File: src/rtl/label_ram_writer.sv
// Write-side front end for the label character RAM: turns a valid/ready ASCII stream into
// cursor-driven writes inside one label window. Optional macro LABEL_WR_VBLANK_EN gates writes to vblank.
module label_ram_writer #(
  parameter int ADDR_WIDTH = 8,
  parameter int DATA_WIDTH = 8,
  parameter int BASE       = 0,
  parameter int LEN        = 8,
  parameter logic [DATA_WIDTH-1:0] FILL = DATA_WIDTH'(8'h20)
) (
  input  logic                  px_clk,
  input  logic                  rst,
  input  logic [DATA_WIDTH-1:0] char_in,
  input  logic                  char_valid,
  output logic                  char_ready,
  input  logic                  clear_req,
  input  logic                  vblank,
  output logic [ADDR_WIDTH-1:0] ram_addr,
  output logic [DATA_WIDTH-1:0] ram_din,
  output logic                  ram_we,
  output logic [ADDR_WIDTH-1:0] cursor,
  output logic                  busy
);

  localparam int CW = $clog2(LEN + 1);
  localparam logic [ADDR_WIDTH-1:0] BaseA = ADDR_WIDTH'(BASE);
  localparam logic [ADDR_WIDTH-1:0] LastA = ADDR_WIDTH'(BASE + LEN - 1);
  localparam logic [ADDR_WIDTH-1:0] OneA  = ADDR_WIDTH'(1);
  localparam logic [CW-1:0]         LenC  = CW'(LEN);
  localparam logic [CW-1:0]         OneC  = CW'(1);
  localparam logic [DATA_WIDTH-1:0] ChCr  = DATA_WIDTH'(8'h0D);
  localparam logic [DATA_WIDTH-1:0] ChBs  = DATA_WIDTH'(8'h08);

  typedef enum logic {IDLE, CLEAR} state_t;

  state_t                  state, stateNext;
  logic [ADDR_WIDTH-1:0]   cursorNext, clrPtr, sweepPtr, sweepPtrNext, addrNext;
  logic [CW-1:0]           clrLeft, sweepLeft, sweepLeftNext;
  logic [DATA_WIDTH-1:0]   dinNext;
  logic                    weNext, go, sweep, accept;

`ifdef LABEL_WR_VBLANK_EN
  assign go = vblank;
`else
  logic unusedVblank;
  assign unusedVblank = vblank;
  assign go = 1'b1;
`endif

  assign char_ready = (state == IDLE) && !clear_req && go;
  assign accept     = char_valid && char_ready;
  assign busy       = (state == CLEAR);

  // The request cycle already issues the first sweep write, so busy spans exactly the write cycles.
  assign sweepPtr  = (state == IDLE) ? BaseA : clrPtr;
  assign sweepLeft = (state == IDLE) ? LenC  : clrLeft;

  always_comb begin
    stateNext     = state;
    cursorNext    = cursor;
    sweepPtrNext  = clrPtr;
    sweepLeftNext = clrLeft;
    weNext        = 1'b0;
    addrNext      = '0;
    dinNext       = '0;
    sweep         = 1'b0;
    unique case (state)
      IDLE: begin
        if (clear_req) begin
          stateNext = CLEAR;
          sweep     = 1'b1;
        end else if (accept) begin
          if (char_in == ChCr) begin
            cursorNext = BaseA;
          end else if (char_in == ChBs) begin
            if (cursor != BaseA) begin
              cursorNext = cursor - OneA;
              weNext     = 1'b1;
              addrNext   = cursor - OneA;
              dinNext    = FILL;
            end
          end else begin
            weNext     = 1'b1;
            addrNext   = cursor;
            dinNext    = char_in;
            cursorNext = (cursor == LastA) ? BaseA : cursor + OneA;
          end
        end
      end
      CLEAR: sweep = 1'b1;
      default: stateNext = IDLE;
    endcase

    if (sweep) begin
      if (sweepLeft == '0) begin
        stateNext  = IDLE;
        cursorNext = BaseA;
      end else if (go) begin
        weNext        = 1'b1;
        addrNext      = sweepPtr;
        dinNext       = FILL;
        sweepPtrNext  = sweepPtr + OneA;
        sweepLeftNext = sweepLeft - OneC;
      end else begin
        sweepPtrNext  = sweepPtr;
        sweepLeftNext = sweepLeft;
      end
    end
  end

  always_ff @(posedge px_clk or posedge rst) begin
    if (rst) begin
      state    <= IDLE;
      cursor   <= BaseA;
      clrPtr   <= BaseA;
      clrLeft  <= '0;
      ram_we   <= 1'b0;
      ram_addr <= '0;
      ram_din  <= '0;
    end else begin
      state    <= stateNext;
      cursor   <= cursorNext;
      clrPtr   <= sweepPtrNext;
      clrLeft  <= sweepLeftNext;
      ram_we   <= weNext;
      ram_addr <= addrNext;
      ram_din  <= dinNext;
    end
  end

endmodule

File: config.mk
export PLATFORM = asap7
export DESIGN_NAME = label_ram_writer
export DESIGN_NICKNAME = d
export VERILOG_FILES = /design/src/rtl/label_ram_writer.sv
export SDC_FILE = /design/constraint.sdc
export NUM_CORES = 1
export LEC_CHECK = 0
export ABC_AREA = 1
export BUFFER_PORTS_ARGS = -buffer_cell BUFx2_ASAP7_75t_R
export CAP_MARGIN = 20
export CORE_MARGIN = 1.2
export CORE_UTILIZATION = 32
export CORNER = WC
export DETAILED_ROUTE_END_ITERATION = 8
export HOLD_SLACK_MARGIN = 12.0
export PLACE_DENSITY = 0.56
export RECOVER_POWER = 25
export SLEW_MARGIN = 20
export SYNTH_ARGS = -nofsm -noshare
export SYNTH_HDL_FRONTEND = slang
export SYNTH_SLANG_ARGS = --single-unit
File: constraint.sdc
# times in ps, capacitances in fF
create_clock -name px_clk -period 669 [get_ports px_clk]
set_clock_uncertainty 10 [all_clocks]
set_input_delay 66.9 -clock px_clk [delete_from_list [all_inputs] [get_ports px_clk]]
set_output_delay 66.9 -clock px_clk [all_outputs]
set_load 0.5 [all_outputs]
==> parameters.txt <==
Parameter                              Value

Setup path
  Worst Path Required ... 706 ps
  Critical Path Start Type ... flop
  Crit path DAT ... 553 ps
  Maximum net fanout on the critical path ... 11
  Endpoint kind of the worst setup timing path ... flop
  CP Class ... reg2reg

Placed design
  RD Place Congestion ... 0.551
  Detailed placer's ending HPWL ... 561 um
  Area of placed instances ... 41.6 um2
  Count of placed standard cells including taps ... 416
  Post-placement setup slack ... 161 ps
  Input/output buffers ... 38

Clock tree
  Clock transition at the registers of the reported paths ... 59 ps
  TritonCTS clock tree ... done
  Post-CTS setup buffer count ... 0
  Clk Latency, worst-skew pair ... 81 ps
  Number of clock sinks ... 38
  Clock buffers created by TritonCTS ... 5
  Clock root buffer master ... BUFx2_ASAP7_75t_R
  Number of buffers on the longest clock path ... 2
  Number of H-tree levels ... 2

Timing
  Setup repair after global routing missed its margin ... no
  Relative max-transition margin ... 25.9%
  Minimum clock period after layout ... 516 ps
  Final hold violation count ... 0
  Number of pins exceeding their max-slew limit in the final report ... 0
  Count of endpoints failing setup in the final report ... 0
  Actual slew at the worst max-slew pin ... 237 ps
  Post-route worst setup slack ... 153 ps
  Share of the cycle needed by the critical path after routing ... 77.2%
  Setup TNS ... 0 ps
  FMAX ... 1.94 GHz

Routing
  Via Count ... 2534
  Number of vias per cell after detailed routing ... 5.87
  Residual DRC ... 0
  DR WL/cell ... 1.72 um
  Detailed-routing iteration count for the pre-antenna-repair pass ... 2
  Iteration-0 DRC count of the detailed router ... 68
  Total Routed Length ... 743 um
  Routed Antenna Nets ... 0

Synthesis
  Distinct cell type count of the synthesized netlist ... 30
  Yosys top cell by area ... DFFASRHQNx1_ASAP7_75t_R
  Netlist Area Pre-Place ... 35.9 um2
  YS warnings ... 1
  Top cells by area, synth ... DFFASRHQNx1_ASAP7_75t_R (40%), NOR2x1_ASAP7_75t_R (7.8%), OAI21x1_ASAP7_75t_R (7.2%), NAND2x1_ASAP7_75t_R (6.6%), AOI21x1_ASAP7_75t_R (6.5%)
  Share of synthesized registers carrying an async set or reset ... 100%
  Flip-flop and latch count after synthesis ... 38
  Fraction of post-synthesis cell area in the top cell type by area ... 40.2%
  Fraction of the yosys area taken by sequential cells ... 40.2%
  Count of mapped cells out of synthesis ... 273
  Synthesized area per cell ... 0.131 um2
  Primary flip-flop cell chosen by synthesis mapping ... DFFASRHQNx1_ASAP7_75t_R

Floorplanning
  Area of the core ... 108 um2
  Chip Width ... 13.0 um
  Initial cell density of the core ... 33.2%
  Die Outline Area ... 169 um2
  Std-Cell Rows ... 38
  Die Ht ... 13.0 um
  Total I/O pin count ... 40

Pwr
  Power Dens Cells ... 5130 nW/um2
  Worst IR drop on VDD ... 1.82 mV
  Leakage power of the design ... 436 nW

Final layout
  Final non-filler cell total ... 432
  Highest-count cells in the layout ignoring fill and taps ... BUFx2_ASAP7_75t_R (54), INVx1_ASAP7_75t_R (48), DFFASRHQNx1_ASAP7_75t_R (38), TIEHIx1_ASAP7_75t_R (38), NOR2x1_ASAP7_75t_R (32)
  Final #Nets ... 368
  Proportion of layout cells with a drive suffix above 1 ... 24.2%
  Layout overhead on the synthesized area ... 19.8%
  Leading cell type in the layout, fill and taps excluded ... BUFx2_ASAP7_75t_R
  Number of antenna repair diodes ... 0
  Post-layout instance area ... 43.0 um2

Global routing
  Congestion Overflow GR ... 0
  Number of global-route vias before repair ... 2423
  First-pass GRT wire length ... 1200 um
  Overall global routing resource usage ... 5.63%
  Maximum number of pins on one net before global-route repair ... 23

Run
  Reported max-cap violation count ... 0

Status
  Result of the run ... finished clean

Worst hold path
  Class of the most critical hold timing path ... in2reg
critical path, cell delays in order, from the launching register on:
cell	delay [ps]
DFFASRHQNx1_ASAP7_75t_R	135
INVx2_ASAP7_75t_R	43
AND2x2_ASAP7_75t_R	53
NAND2x1_ASAP7_75t_R	50
INVx1_ASAP7_75t_R	98
OR3x1_ASAP7_75t_R	75
OAI21x1_ASAP7_75t_R	15
state kept, by name (all words and copies together) (netlist names):
| register | count |
|---|---|
| clrPtr | 8 |
| ram_addr | 8 |
| clrLeft | 4 |
| cursor | 8 |
| ram_din | 8 |
| ram_we | 1 |
| busy | 1 |
cells in the mapped netlist, types with 3 or more instances:
| cell | instances |
|---|---|
| OAI21x1_ASAP7_75t_R | 22 |
| AOI21x1_ASAP7_75t_R | 20 |
| OA21x2_ASAP7_75t_R | 5 |
| AO21x1_ASAP7_75t_R | 19 |
| AND2x2_ASAP7_75t_R | 11 |
| BUFx2_ASAP7_75t_R | 5 |
| XOR2x2_ASAP7_75t_R | 5 |
| AND3x1_ASAP7_75t_R | 10 |
| OAI22x1_ASAP7_75t_R | 3 |
| NAND3x1_ASAP7_75t_R | 6 |
| BUFx6f_ASAP7_75t_R | 4 |
| INVx1_ASAP7_75t_R | 48 |
| NOR2x1_ASAP7_75t_R | 32 |
| DFFASRHQNx1_ASAP7_75t_R | 38 |
| NAND2x1_ASAP7_75t_R | 27 |
per-layer routing:
layer  part of all wire [%]  track usage [%]  wire length (um)
M4                      8.3             1.93                62
M2                       42             13.1               313
M7                        0                0                 0
M6                        0                0                 0
M3                       48             11.3               353
M5                      1.9             1.10                14
through the flow:
stage	util (%)	hold WS (ps)	total power, mW
4_1_cts	39.8	15.0	0.223
2_1_floorplan	-	58.6	0.171
5_1_grt	39.8	12.5	0.231
3_3_place_gp	38.5	72.0	0.187
3_5_place_dp	38.5	76.1	0.188
6_report	39.8	15.8	0.220
path summary, 6_finish.rpt:
kind                       slack (ps)     endpoint  cells after the start       start
setup / recovery                  153  ram_addr[4]                      6        busy
hold reg to reg                    75   clrLeft[3]                      1  clrLeft[3]
min in group asynchronous          50   ram_din[2]                      3         rst
setup reg to reg                  153  ram_addr[4]                      6        busy
hold / removal                     16   ram_din[1]                      3  char_in[1]
max in group asynchronous         414    cursor[6]                      4         rst
power by group:
part / switching [mW] / internal (mW)
Clock: 0.0183 / 0.0155
Combinational: 0.0650 / 0.0489
Sequential: 0.0119 / 0.0603
Total: 0.0952 / 0.125
kinds of logic (layout without fill, tap and decap cells):
family                 after synthesis  after routing  synth area share [%]
AO/OA/AOI/OAI                       71             71                  21.6
flip-flops                          38             38                  40.2
other                                1             38                 0.122
AND/OR/NAND/NOR                     95             95                  25.8
buffers and inverters               62            108                  9.63
XOR/XNOR                             6              6                  2.68
layout make-up:
class | instances | area (um2)
fillers | 585 | 65.1
multi-input cells | 172 | 18.0
flip-flops and latches | 38 | 14.4
repair buffers | 49 | 3.57
inverters | 51 | 2.30
well taps | 76 | 2.22
tie cells | 38 | 1.66
clock buffers | 7 | 0.744
clock inverters | 1 | 0.0875
repair_timing:
action,in CTS,in global routing
gates resized for setup,0,0
hold buffers,8,0
endpoints found under the hold margin,23,0
(Power assumes the default switching activity.)
